Note: the PDK is modified. The flow below ran on ASAP7 with modified .lib files, in which the cells' delays, pin capacitances and power were randomly rescaled. The results are therefore not those of the original ASAP7. The other PDK files (.lef, .gds, wire RC) are unchanged.

$ cat src/rtl/mixed_radix_down_timer_pkg.sv
// Shared constants for the mixed-radix countdown timer: default geometry, m:ss radices and
// the behaviour of the count when it reaches all-zero.
package mixed_radix_down_timer_pkg;

  localparam int unsigned DefaultNumDigits = 3;
  localparam int unsigned DefaultDigitW    = 4;

  // Radix of digit i sits in byte i: LSD 10, tens-of-seconds 6, minutes 10.
  localparam logic [23:0] DefaultRadix = 24'h0A060A;

  localparam bit ModeSaturate = 1'b0;
  localparam bit ModeWrap     = 1'b1;

endpackage

$ cat src/rtl/mixed_radix_down_timer_digit.sv
// One countdown digit of configurable radix with clamped load and a borrow chain.
module mixed_radix_down_timer_digit #(
  parameter int unsigned DigitW = 4,
  parameter int unsigned Radix  = 10
) (
  input  logic              clock,
  input  logic              clear,
  input  logic              load,
  input  logic [DigitW-1:0] load_value,
  input  logic              count,
  input  logic              borrow_in,
  output logic [DigitW-1:0] value,
  output logic              zero,
  output logic              borrow_out
);

  localparam logic [DigitW:0]   RadixW = Radix[DigitW:0];
  localparam logic [DigitW-1:0] MaxVal = RadixW[DigitW-1:0] - 1'b1;

  logic [DigitW-1:0] value_q, value_d;
  logic              dec;

  assign dec        = count & borrow_in;
  assign zero       = (value_q == '0);
  assign borrow_out = borrow_in & zero;
  assign value      = value_q;

  always_comb begin
    value_d = value_q;
    if (load) begin
      // Out-of-range load values saturate to the largest legal digit.
      value_d = ({1'b0, load_value} >= RadixW) ? MaxVal : load_value;
    end else if (dec) begin
      value_d = zero ? MaxVal : value_q - 1'b1;
    end
  end

  always_ff @(posedge clock or negedge clear) begin
    if (!clear) begin
      value_q <= '0;
    end else begin
      value_q <= value_d;
    end
  end

endmodule

$ cat src/rtl/mixed_radix_down_timer.sv
// Chained mixed-radix down-counter with load clamp, saturate-or-wrap at zero and a done pulse.
module mixed_radix_down_timer
  import mixed_radix_down_timer_pkg::*;
#(
  parameter int unsigned               NUM_DIGITS = DefaultNumDigits,
  parameter int unsigned               DIGIT_W    = DefaultDigitW,
  parameter logic [NUM_DIGITS*8-1:0]   RADIX      = DefaultRadix,
  parameter bit                        WRAP_MODE  = ModeSaturate
) (
  input  logic                          clock,
  input  logic                          clear,
  input  logic                          loadn,
  input  logic                          enable,
  input  logic [NUM_DIGITS*DIGIT_W-1:0] data_in,
  output logic [NUM_DIGITS*DIGIT_W-1:0] data_out,
  output logic                          zero,
  output logic                          tc,
  output logic                          done
);

  logic [NUM_DIGITS-1:0] digit_zero;
  logic [NUM_DIGITS:0]   borrow;
  logic                  load;
  logic                  count;
  logic                  last_one;
  logic                  done_q, done_d;

  assign load      = ~loadn;
  assign zero      = &digit_zero;
  assign tc        = zero & enable;
  assign borrow[0] = 1'b1;

  // In saturate mode the all-zero state simply ignores enable.
  assign count = enable & ~load & (WRAP_MODE | ~zero);

  for (genvar g = 0; g < NUM_DIGITS; g++) begin : gen_digit
    mixed_radix_down_timer_digit #(
      .DigitW(DIGIT_W),
      .Radix (int'(RADIX[g*8 +: 8]))
    ) u_digit (
      .clock     (clock),
      .clear     (clear),
      .load      (load),
      .load_value(data_in[g*DIGIT_W +: DIGIT_W]),
      .count     (count),
      .borrow_in (borrow[g]),
      .value     (data_out[g*DIGIT_W +: DIGIT_W]),
      .zero      (digit_zero[g]),
      .borrow_out(borrow[g+1])
    );
  end

  // A decrement from "...001" is the only count step that lands on all-zero.
  assign last_one = (data_out[DIGIT_W-1:0] == DIGIT_W'(1)) &
                    (&(digit_zero | NUM_DIGITS'(1)));

  always_comb begin
    done_d = count & ~zero & last_one;
  end

  always_ff @(posedge clock or negedge clear) begin
    if (!clear) begin
      done_q <= 1'b0;
    end else begin
      done_q <= done_d;
    end
  end

  assign done = done_q;

endmodule

$ cat config.mk
export PLATFORM = asap7
export DESIGN_NAME = mixed_radix_down_timer
export DESIGN_NICKNAME = d
export VERILOG_FILES = /design/src/rtl/mixed_radix_down_timer_pkg.sv /design/src/rtl/mixed_radix_down_timer_digit.sv /design/src/rtl/mixed_radix_down_timer.sv
export SDC_FILE = /design/constraint.sdc
export NUM_CORES = 1
export LEC_CHECK = 0
export ABC_AREA = 1
export BUFFER_PORTS_ARGS = -buffer_cell BUFx3_ASAP7_75t_R
export CAP_MARGIN = 5
export CORE_ASPECT_RATIO = 0.9
export CORE_MARGIN = 2
export CORE_UTILIZATION = 59
export CORNER = TC
export CTS_BUF_LIST = BUFx4_ASAP7_75t_R BUFx8_ASAP7_75t_R
export CTS_CLUSTER_DIAMETER = 50
export DETAILED_ROUTE_END_ITERATION = 10
export HOLD_SLACK_MARGIN = 8.0
export PLACE_DENSITY = 0.88
export SETUP_SLACK_MARGIN = 20.0
export SLEW_MARGIN = 20
export SYNTH_ARGS = -nofsm -noshare
export SYNTH_HDL_FRONTEND = slang
export SYNTH_SLANG_ARGS = --single-unit
export TC_NLDM_LIB_FILES = /design/modified/asap7sc7p5t_AO_RVT_TT_nldm_211120.lib /design/modified/asap7sc7p5t_INVBUF_RVT_TT_nldm_220122.lib /design/modified/asap7sc7p5t_OA_RVT_TT_nldm_211120.lib /design/modified/asap7sc7p5t_SIMPLE_RVT_TT_nldm_211120.lib /design/modified/asap7sc7p5t_SEQ_RVT_TT_nldm_220123.lib
$ cat constraint.sdc
# times in ps, capacitances in fF
create_clock -name clock -period 450 [get_ports clock]
set_input_delay 22.5 -clock clock [delete_from_list [all_inputs] [get_ports clock]]
set_output_delay 22.5 -clock clock [all_outputs]
set_load 2 [all_outputs]
$ cat asap7_excerpts/config.mk
# From asap7/config.mk (excerpt)
# The design's config.mk overrides what is set with ?=.
export DONT_USE_CELLS          = *x1p*_ASAP7* *xp*_ASAP7*
export DONT_USE_CELLS          += SDF* ICG*
export MIN_ROUTING_LAYER       ?= M2
export MIN_CLK_ROUTING_LAYER   ?= M4
export MAX_ROUTING_LAYER       ?= M7
$ cat asap7_excerpts/tech.lef
# From asap7/lef/asap7_tech_1x_201209.lef (excerpt)
LAYER M1
  TYPE ROUTING ;
  DIRECTION VERTICAL ;
  PITCH 0.036 ;
  WIDTH 0.018 ;
END M1
LAYER M2
  TYPE ROUTING ;
  DIRECTION HORIZONTAL ;
  WIDTH 0.018 ;
  PITCH 0.045 0.036 ;
END M2
LAYER M3
  TYPE ROUTING ;
  DIRECTION VERTICAL ;
  PITCH 0.036 ;
  WIDTH 0.018 ;
END M3
LAYER M4
  TYPE ROUTING ;
  DIRECTION HORIZONTAL ;
  PITCH 0.048 ;
  WIDTH 0.024 ;
END M4
LAYER M5
  TYPE ROUTING ;
  DIRECTION VERTICAL ;
  PITCH 0.048 ;
  WIDTH 0.024 ;
END M5
LAYER M6
  TYPE ROUTING ;
  DIRECTION HORIZONTAL ;
  PITCH 0.064 ;
  WIDTH 0.032 ;
END M6
LAYER M7
  TYPE ROUTING ;
  DIRECTION VERTICAL ;
  PITCH 0.064 ;
  WIDTH 0.032 ;
  TYPE ROUTING ;
  DIRECTION VERTICAL ;
END M7
# From asap7/lef/asap7sc7p5t_28_R_1x_220121a.lef (excerpt)
SITE asap7sc7p5t
  CLASS CORE ;
  SIZE 0.054 BY 0.270 ;
END asap7sc7p5t
$ cat asap7_excerpts/setRC.tcl
# From asap7/setRC.tcl (excerpt)
# Resistance in kohm and capacitance in fF, per um of wire. Final timing uses extracted values instead.
set_layer_rc -layer M2 -resistance 4.62311E-02 -capacitance 1.84542E-01
set_layer_rc -layer M3 -resistance 3.63251E-02 -capacitance 1.53955E-01
set_layer_rc -layer M4 -resistance 2.03083E-02 -capacitance 1.89434E-01
set_layer_rc -layer M5 -resistance 1.93005E-02 -capacitance 1.71593E-01
set_layer_rc -layer M6 -resistance 1.18619E-02 -capacitance 1.76146E-01
set_layer_rc -layer M7 -resistance 1.25311E-02 -capacitance 1.47030E-01
set_wire_rc -signal -resistance 3.23151E-02 -capacitance 1.73323E-01
set_wire_rc -clock -resistance 5.13971E-02 -capacitance 1.44549E-01
$ cat asap7_excerpts/modified/cells.lib
/* modified .lib (not the original values) */
/* Excerpt of the modified library that the flow read. It holds, for a selection of cell families,
   the type with the most instances after synthesis (run 1). Some cells of the worst setup path
   after synthesis (run 1) are included. Some of that path's arcs have their delay table, with only
   the index points near the path's slews and loads. Further tables are examples, with their first
   few index points only. Units and nominal conditions, the same in each file, are given once.
   Everything else is left out. */
/* /design/modified/asap7sc7p5t_AO_RVT_TT_nldm_211120.lib (modified) */
library (asap7sc7p5t_AO_RVT_TT_nldm_211120) {
  delay_model : table_lookup;
  capacitive_load_unit (1,ff);
  leakage_power_unit : "1pW";
  time_unit : "1ps";
  voltage_unit : "1V";
  input_threshold_pct_fall : 50;
  input_threshold_pct_rise : 50;
  nom_voltage : 0.7;
  output_threshold_pct_fall : 50;
  output_threshold_pct_rise : 50;
  slew_lower_threshold_pct_fall : 10;
  slew_lower_threshold_pct_rise : 10;
  slew_upper_threshold_pct_fall : 90;
  slew_upper_threshold_pct_rise : 90;
  lu_table_template (delay_template_7x7_x1) {
    variable_1 : input_net_transition;
    variable_2 : total_output_net_capacitance;
  }
  cell (AO21x1_ASAP7_75t_R) {
    area : 0.08748;
    leakage_power () {
      value : 50.9599;
    }
    pin (Y) {
      direction : output;
      function : "(A1 * A2) + (B)";
    }
    pin (A1) {
      direction : input;
      capacitance : 0.606067;
    }
    pin (A2) {
      direction : input;
      capacitance : 0.621322;
    }
    pin (B) {
      direction : input;
      capacitance : 0.622103;
    }
  }
  cell (AOI21x1_ASAP7_75t_R) {
    area : 0.11664;
    pin (Y) {
      direction : output;
      function : "(!A1 * !B) + (!A2 * !B)";
      timing () {
        related_pin : "A2";
        timing_sense : negative_unate;
        timing_type : combinational;
        cell_rise (delay_template_7x7_x1) {
          index_1 ("5, 10");
          index_2 ("2.88, 5.76");
          values ( \
            "19.4315, 31.0398", \
            "20.9006, 32.5303" \
          );
        }
        cell_fall (delay_template_7x7_x1) {
          index_1 ("20, 40");
          index_2 ("2.88, 5.76");
          values ( \
            "18.4088, 26.978", \
            "22.706, 31.9648" \
          );
        }
      }
    }
    pin (A1) {
      direction : input;
      capacitance : 1.21265;
    }
    pin (A2) {
      direction : input;
      capacitance : 1.04999;
    }
    pin (B) {
      direction : input;
      capacitance : 1.23646;
    }
  }
}
/* /design/modified/asap7sc7p5t_INVBUF_RVT_TT_nldm_220122.lib (modified) */
library (asap7sc7p5t_INVBUF_RVT_TT_nldm_211120) {
  lu_table_template (delay_template_7x7_x1) {
    variable_1 : input_net_transition;
    variable_2 : total_output_net_capacitance;
  }
  cell (BUFx4f_ASAP7_75t_R) {
    area : 0.11664;
    leakage_power () {
      value : 117.326;
    }
    pin (Y) {
      direction : output;
      function : "A";
      timing () {
        related_pin : "A";
        timing_sense : positive_unate;
        timing_type : combinational;
        cell_rise (delay_template_7x7_x1) {
          index_1 ("5, 10, 20");
          index_2 ("2.88, 5.76, 11.52");
          values ( \
            "23.1969, 27.8053, 36.324", \
            "25.5782, 30.268, 38.7967", \
            "30.2397, 34.8727, 43.3503" \
          );
        }
      }
    }
    pin (A) {
      direction : input;
      capacitance : 1.01423;
    }
  }
  cell (INVx1_ASAP7_75t_R) {
    area : 0.04374;
    leakage_power () {
      value : 33.2532;
    }
    pin (Y) {
      direction : output;
      function : "!A";
      timing () {
        related_pin : "A";
        timing_sense : negative_unate;
        timing_type : combinational;
        cell_rise (delay_template_7x7_x1) {
          index_1 ("5, 10");
          index_2 ("0.72, 1.44");
          values ( \
            "6.90715, 9.84125", \
            "8.69936, 11.6159" \
          );
        }
      }
    }
    pin (A) {
      direction : input;
      capacitance : 0.557935;
    }
  }
}
/* /design/modified/asap7sc7p5t_OA_RVT_TT_nldm_211120.lib (modified) */
library (asap7sc7p5t_OA_RVT_TT_nldm_211120) {
  lu_table_template (delay_template_7x7_x1) {
    variable_1 : input_net_transition;
    variable_2 : total_output_net_capacitance;
  }
  cell (OAI21x1_ASAP7_75t_R) {
    area : 0.11664;
    leakage_power () {
      value : 85.4519;
    }
    pin (Y) {
      direction : output;
      function : "(!A1 * !A2) + (!B)";
      timing () {
        related_pin : "A1";
        timing_sense : negative_unate;
        timing_type : combinational;
        cell_rise (delay_template_7x7_x1) {
          index_1 ("5, 10");
          index_2 ("0.72, 1.44, 2.88");
          values ( \
            "12.5012, 15.9495, 22.793", \
            "14.3368, 17.8197, 24.7064" \
          );
        }
      }
    }
    pin (A1) {
      direction : input;
      capacitance : 1.12352;
    }
    pin (A2) {
      direction : input;
      capacitance : 0.962022;
    }
    pin (B) {
      direction : input;
      capacitance : 1.2632;
    }
  }
}
/* /design/modified/asap7sc7p5t_SIMPLE_RVT_TT_nldm_211120.lib (modified) */
library (asap7sc7p5t_SIMPLE_RVT_TT_nldm_211120) {
  lu_table_template (delay_template_7x7_x1) {
    variable_1 : input_net_transition;
    variable_2 : total_output_net_capacitance;
  }
  power_lut_template (power_template_7x7_x1) {
    variable_1 : input_transition_time;
    variable_2 : total_output_net_capacitance;
  }
  cell (AND2x2_ASAP7_75t_R) {
    area : 0.08748;
    leakage_power () {
      value : 65.9058;
    }
    pin (Y) {
      direction : output;
      function : "(A * B)";
      timing () {
        related_pin : "A";
        timing_sense : positive_unate;
        timing_type : combinational;
        cell_fall (delay_template_7x7_x1) {
          index_1 ("20, 40");
          index_2 ("1.44, 2.88, 5.76");
          values ( \
            "20.0815, 22.5399, 26.7087", \
            "25.3276, 27.8567, 32.0666" \
          );
        }
      }
      timing () {
        related_pin : "B";
        timing_sense : positive_unate;
        timing_type : combinational;
        cell_fall (delay_template_7x7_x1) {
          index_1 ("10, 20, 40, 80");
          index_2 ("1.44, 2.88");
          values ( \
            "16.3513, 18.8095", \
            "19.2543, 21.6965", \
            "24.3578, 26.8847", \
            "31.546, 34.238" \
          );
        }
      }
      internal_power () {
        related_pin : "B";
        rise_power (power_template_7x7_x1) {
          index_1 ("5, 10");
          index_2 ("1.44, 2.88");
          values ( \
            "0.232879, 0.243422", \
            "0.228381, 0.238808" \
          );
        }
      }
    }
    pin (A) {
      direction : input;
      capacitance : 0.420494;
    }
    pin (B) {
      direction : input;
      capacitance : 0.4579;
    }
  }
  cell (AND2x4_ASAP7_75t_R) {
    area : 0.1458;
    pin (Y) {
      direction : output;
      function : "(A * B)";
      timing () {
        related_pin : "A";
        timing_sense : positive_unate;
        timing_type : combinational;
        cell_fall (delay_template_7x7_x1) {
          index_1 ("5, 10, 20");
          index_2 ("2.88, 5.76, 11.52");
          values ( \
            "15.2406, 17.6751, 21.8468", \
            "16.6204, 19.06, 23.233", \
            "19.552, 22.0054, 26.1567" \
          );
        }
      }
    }
    pin (A) {
      direction : input;
      capacitance : 0.889853;
    }
    pin (B) {
      direction : input;
      capacitance : 0.858183;
    }
  }
  cell (NAND2x1_ASAP7_75t_R) {
    area : 0.08748;
    leakage_power () {
      value : 39.2313;
    }
    pin (Y) {
      direction : output;
      function : "(!A) + (!B)";
      timing () {
        related_pin : "A";
        timing_sense : negative_unate;
        timing_type : combinational;
        cell_rise (delay_template_7x7_x1) {
          index_1 ("5, 10");
          index_2 ("0.72, 1.44, 2.88");
          values ( \
            "12.245, 15.7427, 22.5649", \
            "14.2691, 17.8817, 24.6811" \
          );
        }
      }
    }
    pin (A) {
      direction : input;
      capacitance : 0.940674;
    }
    pin (B) {
      direction : input;
      capacitance : 0.940814;
    }
  }
  cell (NOR2x1_ASAP7_75t_R) {
    area : 0.08748;
    leakage_power () {
      value : 54.9821;
    }
    pin (Y) {
      direction : output;
      function : "(!A * !B)";
      internal_power () {
        related_pin : "B";
        rise_power (power_template_7x7_x1) {
          index_1 ("5, 10, 20");
          index_2 ("0.72, 1.44");
          values ( \
            "0.444758, 0.453474", \
            "0.430657, 0.44407", \
            "0.420976, 0.428122" \
          );
        }
      }
    }
    pin (A) {
      direction : input;
      capacitance : 0.86117;
    }
    pin (B) {
      direction : input;
      capacitance : 0.874775;
    }
  }
  cell (NOR2x2_ASAP7_75t_R) {
    area : 0.1458;
    pin (Y) {
      direction : output;
      function : "(!A * !B)";
      timing () {
        related_pin : "B";
        timing_sense : negative_unate;
        timing_type : combinational;
        cell_rise (delay_template_7x7_x1) {
          index_1 ("5, 10, 20");
          index_2 ("1.44, 2.88, 5.76");
          values ( \
            "8.76318, 11.8132, 17.8624", \
            "10.3855, 13.5171, 19.5821", \
            "13.0496, 16.8105, 22.8771" \
          );
        }
      }
    }
    pin (A) {
      direction : input;
      capacitance : 1.66048;
    }
    pin (B) {
      direction : input;
      capacitance : 1.76371;
    }
  }
  cell (OR3x1_ASAP7_75t_R) {
    area : 0.08748;
    leakage_power () {
      value : 78.0413;
    }
    pin (Y) {
      direction : output;
      function : "(A) + (B) + (C)";
      timing () {
        related_pin : "A";
        timing_sense : positive_unate;
        timing_type : combinational;
        cell_rise (delay_template_7x7_x1) {
          index_1 ("5, 10");
          index_2 ("0.72, 1.44, 2.88");
          values ( \
            "11.9742, 14.7285, 19.9626", \
            "13.4824, 16.2314, 21.4738" \
          );
        }
      }
    }
    pin (A) {
      direction : input;
      capacitance : 0.467292;
    }
    pin (B) {
      direction : input;
      capacitance : 0.436919;
    }
    pin (C) {
      direction : input;
      capacitance : 0.437145;
    }
  }
  cell (TIEHIx1_ASAP7_75t_R) {
    area : 0.04374;
    leakage_power () {
      value : 0.57871;
    }
    pin (H) {
      direction : output;
      function : "1";
    }
  }
  cell (XNOR2x2_ASAP7_75t_R) {
    area : 0.16038;
    leakage_power () {
      value : 156.114;
    }
    pin (Y) {
      direction : output;
      function : "(A * B) + (!A * !B)";
      timing () {
        related_pin : "A";
        timing_sense : positive_unate;
        timing_type : combinational;
        when : "B";
        cell_rise (delay_template_7x7_x1) {
          index_1 ("5, 10, 20");
          index_2 ("1.44, 2.88, 5.76");
          values ( \
            "28.8239, 33.6883, 42.0421", \
            "30.3436, 35.2075, 43.5629", \
            "33.3028, 38.1505, 46.4748" \
          );
        }
      }
    }
    pin (A) {
      direction : input;
      capacitance : 1.08937;
    }
    pin (B) {
      direction : input;
      capacitance : 1.05319;
    }
  }
}
/* /design/modified/asap7sc7p5t_SEQ_RVT_TT_nldm_220123.lib (modified) */
library (asap7sc7p5t_SEQ_RVT_TT_nldm_220123) {
  lu_table_template (delay_template_7x7) {
    variable_1 : input_net_transition;
    variable_2 : total_output_net_capacitance;
  }
  power_lut_template (passive_power_template_7x1) {
    variable_1 : input_transition_time;
  }
  cell (DFFASRHQNx1_ASAP7_75t_R) {
    area : 0.37908;
    leakage_power () {
      value : 164.476;
    }
    pin (QN) {
      direction : output;
      function : "IQN";
      timing () {
        related_pin : "CLK";
        timing_sense : non_unate;
        timing_type : rising_edge;
        cell_fall (delay_template_7x7) {
          index_1 ("5, 10, 20");
          index_2 ("2.88, 5.76");
          values ( \
            "53.7729, 64.5162", \
            "55.1563, 65.8996", \
            "57.845, 68.5902" \
          );
        }
      }
    }
    pin (CLK) {
      direction : input;
      capacitance : 0.476786;
      internal_power () {
        when : "(!D * !RESETN * !SETN * !QN)";
        rise_power (passive_power_template_7x1) {
          index_1 ("5, 10");
          values ( \
            "0.320417, 0.31693" \
          );
        }
      }
    }
    pin (D) {
      direction : input;
      capacitance : 0.578529;
    }
    pin (RESETN) {
      direction : input;
      capacitance : 0.761984;
    }
    pin (SETN) {
      direction : input;
      capacitance : 1.11183;
    }
    ff (IQN,IQNN) {
      clear : "!SETN";
      clocked_on : "CLK";
      next_state : "!D";
      preset : "!RESETN";
    }
  }
}
(results with the modified .lib)
# --- After elaboration in Yosys (flattened, before gate mapping) ---
# Cells that the tools add are included.
# W data, S select, Z words.
word_totals:
  word_cells: 41
  inputBits: 16
  out_inout_bits: 15
  regBits: 13
classes:
  reduce_logical: 5
  magnitude_cmp: 3
  addsub: 3
  bitwise: 10
  eq_ne: 4
  muxes: 12
ops:
  columns: ["cell", "count"]
  rows:
  - ["$mux W4", 12]
  - ["$logic_not A4 Y1", 3]
  - ["$sub A4 B1 Y4 const B", 3]
  - ["$and A1 B1 Y1", 9]
  - ["$ge A4 B4 Y1 const B", 2]
  - ["$ne A2 B1 Y1 const B", 3]
  - ["$eq A4 B1 Y1 const B", 1]
  - ["$ge A4 B3 Y1 const B", 1]
  - ["$reduce_and A3 Y1", 1]
  - ["$reduce_and A2 Y1", 1]
  - ["$not A1 Y1", 1]

# --- Depth between registers and ports, before layout ---
# Gate-level depths: netlist (run 1).
logic_depth:
  ltp_word: 7
  mapped_depth: 7
  depth_no_buf: 7

# --- Cells and area by module ---
# Synthesis (run 1) repeated with hierarchy kept, for this count alone.
unflattened:
  hier_cells: 141
  hier_area_um2: 16.446
modules_own_cells:
  columns: ["module", "instances", "seq_area_each_um2", "area_per_inst_um2", "cells_per_inst"]
  rows:
  - ["mixed_radix_down_timer_digit at gen_digit[0].u_digit ...", 2, 1.516, 4.972, 43]
  - ["mixed_radix_down_timer_digit at gen_digit[1].u_digit", 1, 1.516, 4.899, 40]
  - ["mixed_radix_down_timer", 1, 0.379, 1.604, 15]

# --- Least setup slack after synthesis (run 1) ---
# Ideal clock, no wire load.
synth_path:
  path_type: "register -> register"
  from: "register gen_digit[1].u_digit.value_q[0]"
  to: "register gen_digit[1].u_digit.value_q[0]"
  period_less_slack_ps: 208.9
  setup_time_ps: 15.5
  setup_slack_ps: 241.1
  path_stages_with_launch: 8
  t_required_ps: 434.5
  arrival_time_ps: 193.3
  n_path_buf: 0
  path_cell_list: "DFFASRHQNx1 AND2x2 AND2x4 AND2x4 AOI21x1 AOI21x1 AND2x2 NOR2x2"
synth_between:
  elab_chain_len: 6
  elab_cells_between_ends: 10
  cone_classes: "1 x add/sub; 1 x eq/ne; 3 x mux; 3 x bitwise; 2 x reduce/logical"
synth_lines:
  columns: ["item", "line", "text"]
  rows:
  - ["start: declaration", "mixed_radix_down_timer_digit.sv:20", "logic [DigitW-1:0] value_q, value_d;"]
  - ["start signal: assignment", "mixed_radix_down_timer_digit.sv:42", "value_q <= value_d;"]
  - ["branches (longest 6 deep; another with $sub A4 B1 Y4)", null, null]
# Parallel ways; which one is timed is not known. The select of a mux whose other input is x is not followed.
# A chain may end at the register's enable or synchronous reset.

# --- Worst setup path in the final report (run 1) ---
layout_path:
  from: "register gen_digit[1].u_digit.value_q[0]"
  to: "output zero"
layout_between:
  elab_chain_len: 2
layout_lines:
  columns: ["item", "line", "text"]
  rows:
  - ["$logic_not A4 Y1", "mixed_radix_down_timer_digit.sv:24", "assign zero = (value_q == '0);"]
  - ["$reduce_and A3 Y1", "mixed_radix_down_timer.sv:29", "assign zero = &digit_zero;"]
  - ["end: declaration", "mixed_radix_down_timer.sv:16", "output logic zero,"]
# Every way passes these cells.

# --- Cells and area after synthesis (run 1), for the excerpt's cell types ---
synth_cells_by_type:
  columns: ["cell", "count", "total_area_um2"]
  rows:
  - ["NOR2x1", 23, 2.012]
  - ["INVx1", 20, 0.875]
  - ["AND2x2", 14, 1.225]
  - ["DFFASRHQNx1", 13, 4.928]
  - ["AO21x1", 7, 0.612]
  - ["AOI21x1", 5, 0.583]
  - ["OAI21x1", 5, 0.583]
  - ["NOR2x2", 4, 0.583]
  - ["AND2x4", 3, 0.437]
  - ["NAND2x1", 3, 0.262]
  - ["OR3x1", 3, 0.262]
  - ["XNOR2x2", 2, 0.321]
  - ["BUFx4f", 1, 0.117]
  - ["TIEHIx1", 1, 0.044]
  - ["types not in the excerpt (11)", 24, 2.712]
  - ["all cells", 128, 15.557]

# --- Worst setup path after synthesis (run 1), arc by arc ---
# Ideal clock, no wire load.
synth_launch:
  path_type: "register -> register"
  launch_clock_arrival_ps: 0.0
synth_path_arcs:
  columns: ["cell", "arc", "edges", "in_slew_ps", "load_fF", "cell_delay_ps", "out_arrival_ps"]
  rows:
  - ["DFFASRHQNx1", "CLK to QN", "rise to fall", 0.0, 3.00, 52.9, 52.9]
  - ["AND2x2", "A to Y", "fall to fall", 31.2, 2.94, 25.6, 78.4]
  - ["AND2x4", "A to Y", "fall to fall", 12.0, 2.29, 16.7, 95.2]
  - ["AND2x4", "A to Y", "fall to fall", 7.0, 2.53, 15.5, 110.6]
  - ["AOI21x1", "A2 to Y", "fall to rise", 7.3, 3.46, 22.4, 133.1]
  - ["AOI21x1", "A2 to Y", "rise to fall", 38.1, 4.55, 27.6, 160.7]
  - ["AND2x2", "B to Y", "fall to fall", 37.8, 1.76, 24.3, 185.0]
  - ["NOR2x2", "B to Y", "fall to rise", 9.3, 0.58, 8.3, 193.3]
synth_capture:
  arrival_time_ps: 193.3
  t_required_ps: 434.5
  setup_slack_ps: 241.1

(results with the modified .lib)
==> results of run 1 <==
[cells in the mapped netlist]
master / n
AND2x2_ASAP7_75t_R: 14
AND2x4_ASAP7_75t_R: 3
AND2x6_ASAP7_75t_R: 1
AND3x1_ASAP7_75t_R: 10
AND4x2_ASAP7_75t_R: 1
AO21x1_ASAP7_75t_R: 7
AO22x1_ASAP7_75t_R: 1
AOI211x1_ASAP7_75t_R: 1
AOI21x1_ASAP7_75t_R: 5
AOI22x1_ASAP7_75t_R: 3
BUFx2_ASAP7_75t_R: 1
BUFx4f_ASAP7_75t_R: 1
DFFASRHQNx1_ASAP7_75t_R: 13
INVx1_ASAP7_75t_R: 20
INVx2_ASAP7_75t_R: 1
NAND2x1_ASAP7_75t_R: 3
NOR2x1_ASAP7_75t_R: 23
NOR2x2_ASAP7_75t_R: 4
OA21x2_ASAP7_75t_R: 2
OAI21x1_ASAP7_75t_R: 5
OAI22x1_ASAP7_75t_R: 1
OR3x1_ASAP7_75t_R: 3
TIEHIx1_ASAP7_75t_R: 1
XNOR2x2_ASAP7_75t_R: 2
XOR2x2_ASAP7_75t_R: 2
[state kept, by name (all words and copies together) (netlist names)]
register and cells:
gen_digit.u_digit.value 12, done 1
[worst max-delay path, stage by stage, from the launching register on]
cell                     delay, ps
DFFASRHQNx1_ASAP7_75t_R         62
AND2x2_ASAP7_75t_R              27
AND2x4_ASAP7_75t_R              18
AND2x4_ASAP7_75t_R              16
AND2x2_ASAP7_75t_R              14
BUFx3_ASAP7_75t_R               26
[worst paths after layout]
| path | endpoint | start |
|---|---|---|
| min in group asynchronous | gen_digit[0].u_digit.value[2]$_DFFE_PN0P_ | clear |
| max reg2reg | gen_digit[1].u_digit.value[1]$_DFFE_PN0P_ | gen_digit[0].u_digit.value[0]$_DFFE_PN0P_ |
| max | zero | gen_digit[1].u_digit.value[0]$_DFFE_PN0P_ |
| max in group asynchronous | gen_digit[2].u_digit.value[0]$_DFFE_PN0P_ | clear |
| min | gen_digit[0].u_digit.value[2]$_DFFE_PN0P_ | data_in[2] |
| min reg2reg | gen_digit[1].u_digit.value[3]$_DFFE_PN0P_ | gen_digit[1].u_digit.value[3]$_DFFE_PN0P_ |
[logic make-up (layout without fill, tap and decap cells)]
family / count (synthesis) / after routing / share of synthesized area
flops: 13 / 13 / 0.317
other cells: 1 / 13 / 0.00281
xor+xnor: 4 / 4 / 0.0412
buf+inv: 23 / 63 / 0.0722
compound gates: 25 / 25 / 0.185
simple gates: 62 / 62 / 0.382
[final cells by class]
| class | count | area (um2) |
|---|---|---|
| inverter | 21 | 0.933 |
| tap | 34 | 0.991 |
| sequential | 13 | 4.93 |
| multi-input combinational | 91 | 9.46 |
| timing repair buffer | 38 | 3.21 |
| fill | 117 | 4.04 |
| tie | 13 | 0.569 |
| clock buffer | 4 | 0.408 |
[metrics by stage]
| stage | cell area, um2 | hold WS [ps] | setup slack [ps] |
|---|---|---|---|
| 3_3_place_gp | 19.5 | 39.2 | 229 |
| 4_1_cts | 20.5 | 10.0 | 192 |
| 3_5_place_dp | 19.5 | 39.3 | 225 |
| 2_1_floorplan | 16.1 | 5.57 | 241 |
| 5_1_grt | 20.5 | 10.8 | 186 |
| 6_report | 20.5 | 10.1 | 192 |
[power by group through the flow]
stage	combinational [mW]	sequential, mW	clock, mW
finish	0.0665	0.0470	0.0314
detailed placement	0.0652	0.0480	0
floorplan	0.0491	0.0469	0
global route	0.0695	0.0475	0.0328
CTS	0.0669	0.0470	0.0317
global placement	0.0643	0.0477	0
[routing by layer]
metal  up-vias  part of all wire  global-route usage
M3          62              0.50               0.114
M2         618              0.33               0.100
M7           -                 0                   0
M1         496                 -                   -
M6           0                 0                   0
M4          19              0.11              0.0267
M5           0             0.049              0.0189
[timing repair]
item / in CTS / in global routing
endpoints found under the hold margin: 20 / 0
hold buffers: 8 / 0
setup buffers: 0 / 0
==> key figures, run 1 <==
Synthesis
  • Flops & latches, synth: 13
  • Largest area contributor in the netlist: DFFASRHQNx1_ASAP7_75t_R
  • Syn_area_per_cell: between 0.1 and 0.15 um2
  • Cell variety after synth: 25
  • Area share of the largest cell type after synthesis: 0.317
  • Gate Count Post-Synth: ~130
  • Part of the Yosys area used for sequential elements: 0.317
  • Netlist area before placement: 15.6 um2
  • Top cells by area in the synthesized netlist: DFFASRHQNx1_ASAP7_75t_R, NOR2x1_ASAP7_75t_R, AND2x2_ASAP7_75t_R
  • Synth warn: 1

Pwr
  • Logic gate share of total power: 0.459
  • Cell Int Power: 0.100 mW
  • Total power consumption of the routed design: roughly 0.14 mW
  • Worst-case vdd ir drop: 0.00354 V
  • PD cells: 7070 nW/um2
  • Portion of total power attributed to sequential cells: 0.324
  • Switching Share: 0.307
  • Switching power of the nets: around 0.044 mW
  • Clock Power Share: 0.217
  • Cell leakage power: 7.72 nW

Final layout
  • Core utilization of the finished layout: 0.835
  • Antenna Cells: 0
  • Fraction of layout instances using a drive strength above 1: 0.400
  • Non-filler instance count after layout: 214
  • Commonest non-fill, non-tap cell in the layout: BUFx3_ASAP7_75t_R
  • Area delta synth->final: 31.8%
  • Nets: 197
  • Commonest cells after routing, fill and taps aside: BUFx3_ASAP7_75t_R, NOR2x1_ASAP7_75t_R, INVx1_ASAP7_75t_R

Hold path
  • Worst min-delay path class: in -> reg
  • Number of instances on the worst hold path: 5

Worst setup path
  • Category of the worst setup path launch point: flop
  • Startpoint-to-endpoint class of the critical path: reg -> out
  • Data required, critical path: 428 ps
  • Crit. End Element: output port
  • Worst reg-to-reg setup slack: 222 ps
  • Arrival time at the worst endpoint: around 240 ps
  • Worst Reg2Reg Path Length in Cells: 7
  • Critical path peak fanout: 5

Route
  • Remaining routing DRC violations: 0
  • M4 wire len: 39 um
  • Vias per inst: 5.58
  • Wl on M2: between 100 and 150 um
  • Via count: 1,195
  • Initial DRT Pass Iterations: 2
  • Drt total wl: 345 um
  • Mean routed wirelength per cell: 1.61 um
  • Initial drt markers: 12
  • WL M3: roughly 170 um
  • Final antenna-violating net count: 0

Clock tree
  • Clock root buffer: BUFx4_ASAP7_75t_R
  • TritonCTS clock tree: done
  • Latest clock arrival within the worst-skew pair: 71 ps
  • # clock sinks: 13
  • CTS H-tree depth: 1
  • Clock-pin slew of the registers on the worst-case setup and hold paths: between 20 and 30 ps
  • Number of buffers inserted during clock tree synthesis: 3
  • Number of buffers on the longest clock path: 2
  • Number of resized instances in the post-cts repair step: 0

Placed design
  • Count of port buffers added during placement: 30
  • Weighted congestion reported at the end of routability-driven placement: 0.522
  • Placed wire-length estimate: 279 um
  • Number of cells after detailed placement: 202

Floorplanning
  • Floorplan Core Area: between 20 and 25 um2
  • Row cnt: 17
  • Number of primary I/O pins: 31
  • Y dimension of the die: 8.87 um
  • Die Width: 9.41 um
  • Floorplan die area: between 80 and 90 um2
  • Starting density of the core: 0.634

Run status
  • Run status: finished clean

Timing
  • RSZ-0062 raised after global routing: false
  • Final critical-path required period: 258 ps
  • Clock skew: ~3.7 ps
  • Final worst-path cycle share: 0.574
  • Final setup violating endpoints: 0
  • Tightest slew margin relative to the limit: 0.737
  • Worst Tran Pin Value: 84.2 ps
  • Max Clock Freq: 3.87 GHz
  • Pins Over Slew Limit: 0
  • Final hold viol count: 0
  • Total negative slack for setup checks: 0 ps

Global route
  • Remaining Overflow, GRT: 0
  • First-pass GRT wire length: between 500 and 600 um
  • Total GRT Usage: 0.0536
  • Pin count of the biggest net entering global routing: 16
  • Number of global-route vias before repair: between 1,000 and 1,500

Run
  • MaxCap Viol Count: 0
Note: power is estimated with default switching activity, not from simulation.
==> run 2: changes to the inputs <==
Settings changed: CORE_UTILIZATION 59 to 55, PLACE_DENSITY 0.88 to 0.83.
Clock period 450 ps to 263 ps, I/O delays scaled along.
(results with the modified .lib)
==> run 2 against run 1 <==
Sequential share of layout area down 2.0 points. Register-to-register slack got worse by 190 ps. Die area grew 4.1%. Sequential cell count did not move. Clock skew down 0.66 ps. Final cell count rose by 11%. Core utilization increased by 0.12 points. Worst hold slack better by 0.23 ps. First-iteration DRC count increased by 92%.
==> key figures, run 2 (synthesis gave the netlist of run 1 again) <==
Clock tree
  • CTS H-tree depth: 1
  • TritonCTS clock tree: done
  • Latest clock arrival within the worst-skew pair: 73 ps
  • Number of buffers on the longest clock path: 2
  • # clock sinks: 13
  • Clock root buffer: BUFx4_ASAP7_75t_R
  • Clock-pin slew of the registers on the worst-case setup and hold paths: 27 ps
  • Number of buffers inserted during clock tree synthesis: 3

Worst setup path
  • Crit. End Element: output port
  • Startpoint-to-endpoint class of the critical path: reg -> out
  • Arrival time at the worst endpoint: 227 ps
  • Largest delay contributor family on the critical path: simple AND/OR/NAND/NOR gates
  • Crit-path slowest cell: DFFASRHQNx1_ASAP7_75t_R
  • Data required, critical path: 250 ps
  • Buffers and inverters on the worst path: 1
  • CP peak stage delay: 59 ps
  • Critical path peak fanout: 4
  • Critical path's most frequent cell: AND2x4_ASAP7_75t_R
  • Cell-by-cell listing of the critical path: AND2x4 -> AND2x4 -> AND2x4 -> AND3x1 -> BUFx3
  • Category of the worst setup path launch point: flop

Final layout
  • Layout fillers: 118
  • Fraction of layout instances using a drive strength above 1: 0.465
  • Antenna Cells: 0
  • Commonest cells after routing, fill and taps aside: BUFx3_ASAP7_75t_R, NOR2x1_ASAP7_75t_R, INVx1_ASAP7_75t_R, BUFx2_ASAP7_75t_R
  • Nets: 219
  • Final instance area: 22.4 um2
  • Area delta synth->final: 44.0%
  • Non-filler instance count after layout: 238
  • Flip-flop count of the largest register, all copies and words added: 12
  • Commonest non-fill, non-tap cell in the layout: BUFx3_ASAP7_75t_R

Timing
  • Final hold viol count: 0
  • Pins Over Slew Limit: 0
  • Final critical-path required period: 241 ps
  • Final worst-path cycle share: 0.915
  • Worst Tran Pin Value: 83.6 ps
  • Max Clock Freq: 4.16 GHz
  • Clock skew: 3.00 ps
  • RSZ-0062 raised after global routing: true
  • Tightest slew margin relative to the limit: 0.739
  • Total negative slack for setup checks: 0 ps
  • Final setup violating endpoints: 0
  • Min Hold Slack: 10.3 ps

Global route
  • Number of global-route vias before repair: 1,329
  • Pin count of the biggest net entering global routing: 16
  • Total GRT Usage: 0.0546
  • First-pass GRT wire length: 595 um
  • Remaining Overflow, GRT: 0

Route
  • Via count: around 1,400
  • Vias per inst: roughly 5.9
  • Initial DRT Pass Iterations: 4
  • Drt total wl: 380 um
  • Initial drt markers: 23
  • Final antenna-violating net count: 0
  • Remaining routing DRC violations: 0
  • Mean routed wirelength per cell: about 1.6 um

Pwr
  • Switching power of the nets: ~0.084 mW
  • Clock Power Share: 0.187
  • Logic gate share of total power: 0.527
  • Portion of total power attributed to sequential cells: 0.287
  • Switching Share: 0.315
  • Cell Int Power: 0.182 mW
  • Worst-case vdd ir drop: approximately 0.0073 V
  • PD cells: between 10,000 and 15,000 nW/um2
  • Cell leakage power: 8.81 nW

Hold path
  • Worst min-delay path class: in -> reg

Floorplanning
  • Starting density of the core: 0.581
  • Floorplan Core Area: 26.8 um2
  • Floorplan die area: 86.9 um2
  • Y dimension of the die: 9.05 um
  • Number of primary I/O pins: 31
  • Die Width: between 9 and 10 um
  • Row cnt: 18

Run status
  • Run status: finished clean

Run
  • MaxCap Viol Count: 0

Placed design
  • Weighted congestion reported at the end of routability-driven placement: a little over 0.5
  • Count of port buffers added during placement: 30
  • Number of cells after detailed placement: approximately 200
  • Placement-stage cell area: 19.6 um2
  • Placed wire-length estimate: 271 um
run 2: layout make-up:
class	count	area, um2	area share
inverters	21	0.933	0.0417
tie cells	13	0.569	0.0254
multi-input cells	91	9.52	0.425
clock buffers	3	0.306	0.0137
flip-flops and latches	13	4.93	0.220
clock inverters	1	0.0729	0.00326
well taps	36	1.05	0.0469
repair buffers	60	5.02	0.224
run 2: timing repair:
item                                   4_1_cts  5_1_grt
endpoints found under the hold margin       23        0
setup endpoints to repair                    2        2
pin swaps                                    1        2
setup buffers                                7        3
cloned                                       0        0
resized for setup                            1        2
hold buffers                                20        0
run 2: path summary, 6_finish.rpt:
| kind | start | to | slack (ps) | cells after the start |
|---|---|---|---|---|
| setup reg to reg | gen_digit[0].u_digit.value[0]$_DFFE_PN0P_ | gen_digit[0].u_digit.value[2]$_DFFE_PN0P_ | 28 | 7 |
| setup / recovery | gen_digit[0].u_digit.value[0]$_DFFE_PN0P_ | tc | 22 | 5 |
| min in group asynchronous | clear | gen_digit[0].u_digit.value[3]$_DFFE_PN0P_ | 28 | 4 |
| max in group asynchronous | clear | gen_digit[1].u_digit.value[2]$_DFFE_PN0P_ | 213 | 4 |
| hold / removal | data_in[4] | gen_digit[1].u_digit.value[0]$_DFFE_PN0P_ | 10 | 6 |
| hold reg to reg | gen_digit[2].u_digit.value[2]$_DFFE_PN0P_ | gen_digit[2].u_digit.value[2]$_DFFE_PN0P_ | 61 | 2 |
run 2: power by group through the flow:
stage | clock (mW) | combinational [mW] | sequential [mW]
floorplan | 0 | 0.0841 | 0.0803
global placement | 0 | 0.111 | 0.0817
detailed placement | 0 | 0.112 | 0.0820
CTS | 0.0496 | 0.136 | 0.0763
global route | 0.0520 | 0.145 | 0.0766
finish | 0.0497 | 0.140 | 0.0762
run 2: per-layer routing:
metal | vias to the layer above | GRT usage | wire length [um]
M5 | 0 | 0.0322 | 36
M1 | 540 | - | -
M3 | 101 | 0.111 | 182
M4 | 31 | 0.0206 | 38
M7 | - | 0 | 0
M6 | 0 | 0 | 0
M2 | 729 | 0.103 | 122
run 2: tightest hold or removal path, cell delays in order:
cell and delay [ps]:
BUFx3_ASAP7_75t_R 20, AOI211x1_ASAP7_75t_R 10, NOR2x1_ASAP7_75t_R 10, AO21x1_ASAP7_75t_R 19
NOR2x1_ASAP7_75t_R 14, NOR2x2_ASAP7_75t_R 11
run 2: stage by stage:
step | setup slack [ps] | utilization | power [mW]
final | 22.5 | 0.837 | 0.266
after CTS | 20.6 | 0.825 | 0.262
after floorplan | 54.1 | - | 0.164
after global routing | 16.7 | 0.837 | 0.273
after detailed placement | 38.4 | 0.731 | 0.194
after global placement | 41.4 | 0.731 | 0.193
==> run 3: changes to the inputs <==
Settings changed: CORE_UTILIZATION 55 to 53, CTS_BUF_LIST BUFx4_ASAP7_75t_R BUFx8_ASAP7_75t_R to not set, PLACE_DENSITY 0.83 to 0.8.
(results with the modified .lib)
==> run 3 against run 2 <==
Die area is 2.1% higher. Sequential cell count stayed put. Count of clock-buffer cells in the layout is 1 higher. Critical endpoint is now zero.
==> key figures, run 3 (synthesis gave the netlist of run 1 again) <==
Floorplanning
  • Floorplan die area: 88.7 um2
  • Starting density of the core: 0.570
  • Die Width: 9.71 um
  • Floorplan Core Area: 27.3 um2
  • Row cnt: 18
  • Y dimension of the die: 9.14 um
  • Number of primary I/O pins: 31

Route
  • Mean routed wirelength per cell: roughly 1.6 um
  • Initial drt markers: 30
  • Initial DRT Pass Iterations: 2
  • Drt total wl: 357 um
  • Via count: 1,279
  • Final antenna-violating net count: 0
  • Vias per inst: approximately 5.6
  • Remaining routing DRC violations: 0

Worst setup path
  • Arrival time at the worst endpoint: between 200 and 250 ps
  • Data required, critical path: 250 ps
  • Startpoint-to-endpoint class of the critical path: reg -> out
  • Category of the worst setup path launch point: flop
  • Crit. End Element: output port
  • Critical path peak fanout: 5
  • Startpoint of the most critical register-to-register path: gen_digit[1].u_digit.value[0]$_DFFE_PN0P_
  • Worst setup path startpoint: gen_digit[1].u_digit.value[0]$_DFFE_PN0P_

Clock tree
  • CTS H-tree depth: 1
  • Clock-pin slew of the registers on the worst-case setup and hold paths: 36 ps
  • Clock root buffer: BUFx2_ASAP7_75t_R
  • TritonCTS clock tree: done
  • # clock sinks: 13
  • Number of buffers on the longest clock path: 2
  • Number of buffers inserted during clock tree synthesis: 3
  • Latest clock arrival within the worst-skew pair: 60 ps

Timing
  • Final worst-path cycle share: 0.898
  • Final critical-path setup slack: approximately 27 ps
  • Min Hold Slack: approximately 11 ps
  • Worst Tran Pin Value: 83.4 ps
  • Pins Over Slew Limit: 0
  • Clock skew: between 4 and 5 ps
  • RSZ-0062 raised after global routing: false
  • Final setup violating endpoints: 0
  • Tightest slew margin relative to the limit: 0.739
  • Final hold viol count: 0
  • Max Clock Freq: 4.23 GHz
  • Final critical-path required period: about 240 ps
  • Total negative slack for setup checks: 0 ps

Pwr
  • PD cells: 11,500 nW/um2
  • Cell leakage power: 8.24 nW
  • Worst-case vdd ir drop: 0.00582 V
  • Total power consumption of the routed design: ~0.25 mW

Placed design
  • Number of cells after detailed placement: 204
  • Count of port buffers added during placement: 30
  • Placement-stage cell area: 19.6 um2
  • Post-place setup slack: 35.7 ps
  • Weighted congestion reported at the end of routability-driven placement: 0.507
  • Placed wire-length estimate: 280 um

Global route
  • Pin count of the biggest net entering global routing: 16
  • Total GRT Usage: 0.0475
  • Remaining Overflow, GRT: 0
  • Number of global-route vias before repair: approximately 1,200
  • First-pass GRT wire length: 562 um

Final layout
  • Commonest non-fill, non-tap cell in the layout: BUFx3_ASAP7_75t_R
  • Final instance area: between 20 and 25 um2
  • Fraction of layout instances using a drive strength above 1: 0.438
  • Layout fillers: between 150 and 200
  • Area delta synth->final: 38.6%
  • Non-filler instance count after layout: 228
  • Flip-flop count of the largest register, all copies and words added: 12
  • Antenna Cells: 0
  • Commonest cells after routing, fill and taps aside: BUFx3_ASAP7_75t_R, NOR2x1_ASAP7_75t_R, INVx1_ASAP7_75t_R
  • Core utilization of the finished layout: 0.790
  • Nets: approximately 210

Hold path
  • Worst Min Path Start: data_in[10]
  • Worst min-delay path class: in -> reg

Run
  • MaxCap Viol Count: 0

Run status
  • Run status: finished clean
[run 3: cell types whose count changed in the layout (fill, tap and decap cells not counted), sizes merged]
cell and delta:
BUF -9, INV -1
[run 3: cell type report]
type                       instances  area [um2]  share of cell area
timing repair buffer              50        4.21               0.195
clock buffer                       4       0.292              0.0135
tie                               13       0.569              0.0264
tap                               36        1.05              0.0487
multi-input combinational         91        9.58               0.444
inverter                          21       0.933              0.0433
sequential                        13        4.93               0.229
[run 3: worst paths after layout]
check / endpoint / cells past startpoint / slack, ps
setup / recovery: zero / 5 / 27
hold / removal: gen_digit[2].u_digit.value[2]$_DFFE_PN0P_ / 6 / 11
setup reg to reg: gen_digit[0].u_digit.value[3]$_DFFE_PN0P_ / 8 / 30
hold reg to reg: gen_digit[1].u_digit.value[3]$_DFFE_PN0P_ / 1 / 52
max in group asynchronous: gen_digit[1].u_digit.value[0]$_DFFE_PN0P_ / 3 / 225
min in group asynchronous: gen_digit[0].u_digit.value[3]$_DFFE_PN0P_ / 3 / 14
[run 3: timing repair]
action | CTS | global route
hold endpoints to repair | 22 | 1
gates resized for setup | 0 | 2
setup buffers | 0 | 9
setup endpoints to repair | 0 | 3
hold buffers | 10 | 1
[run 3: per-layer routing]
layer | up-vias | global-route usage | part of all wire | routed length [um]
M1 | 520 | - | - | -
M2 | 681 | 0.0906 | 0.34 | 121
M3 | 60 | 0.101 | 0.54 | 191
M4 | 18 | 0.0226 | 0.092 | 33
M5 | 0 | 0.0153 | 0.031 | 11
M6 | 0 | 0 | 0 | 0
M7 | - | 0 | 0 | 0
[run 3: power breakdown]
group / switching [mW] / leakage [nW] / internal, mW
Clock: 0.0195 / 0.117 / 0.0190
Sequential: 0.00980 / 1.31 / 0.0698
Combinational: 0.0491 / 6.81 / 0.0808
Total: 0.0784 / 8.24 / 0.170
[run 3: worst max-delay path, cell delays in order, from the launching register on]
cell and delay, ps:
DFFASRHQNx1_ASAP7_75t_R 65, AND2x4_ASAP7_75t_R 24, AND2x4_ASAP7_75t_R 16, AND2x4_ASAP7_75t_R 16, AND2x2_ASAP7_75t_R 15, BUFx3_ASAP7_75t_R 26
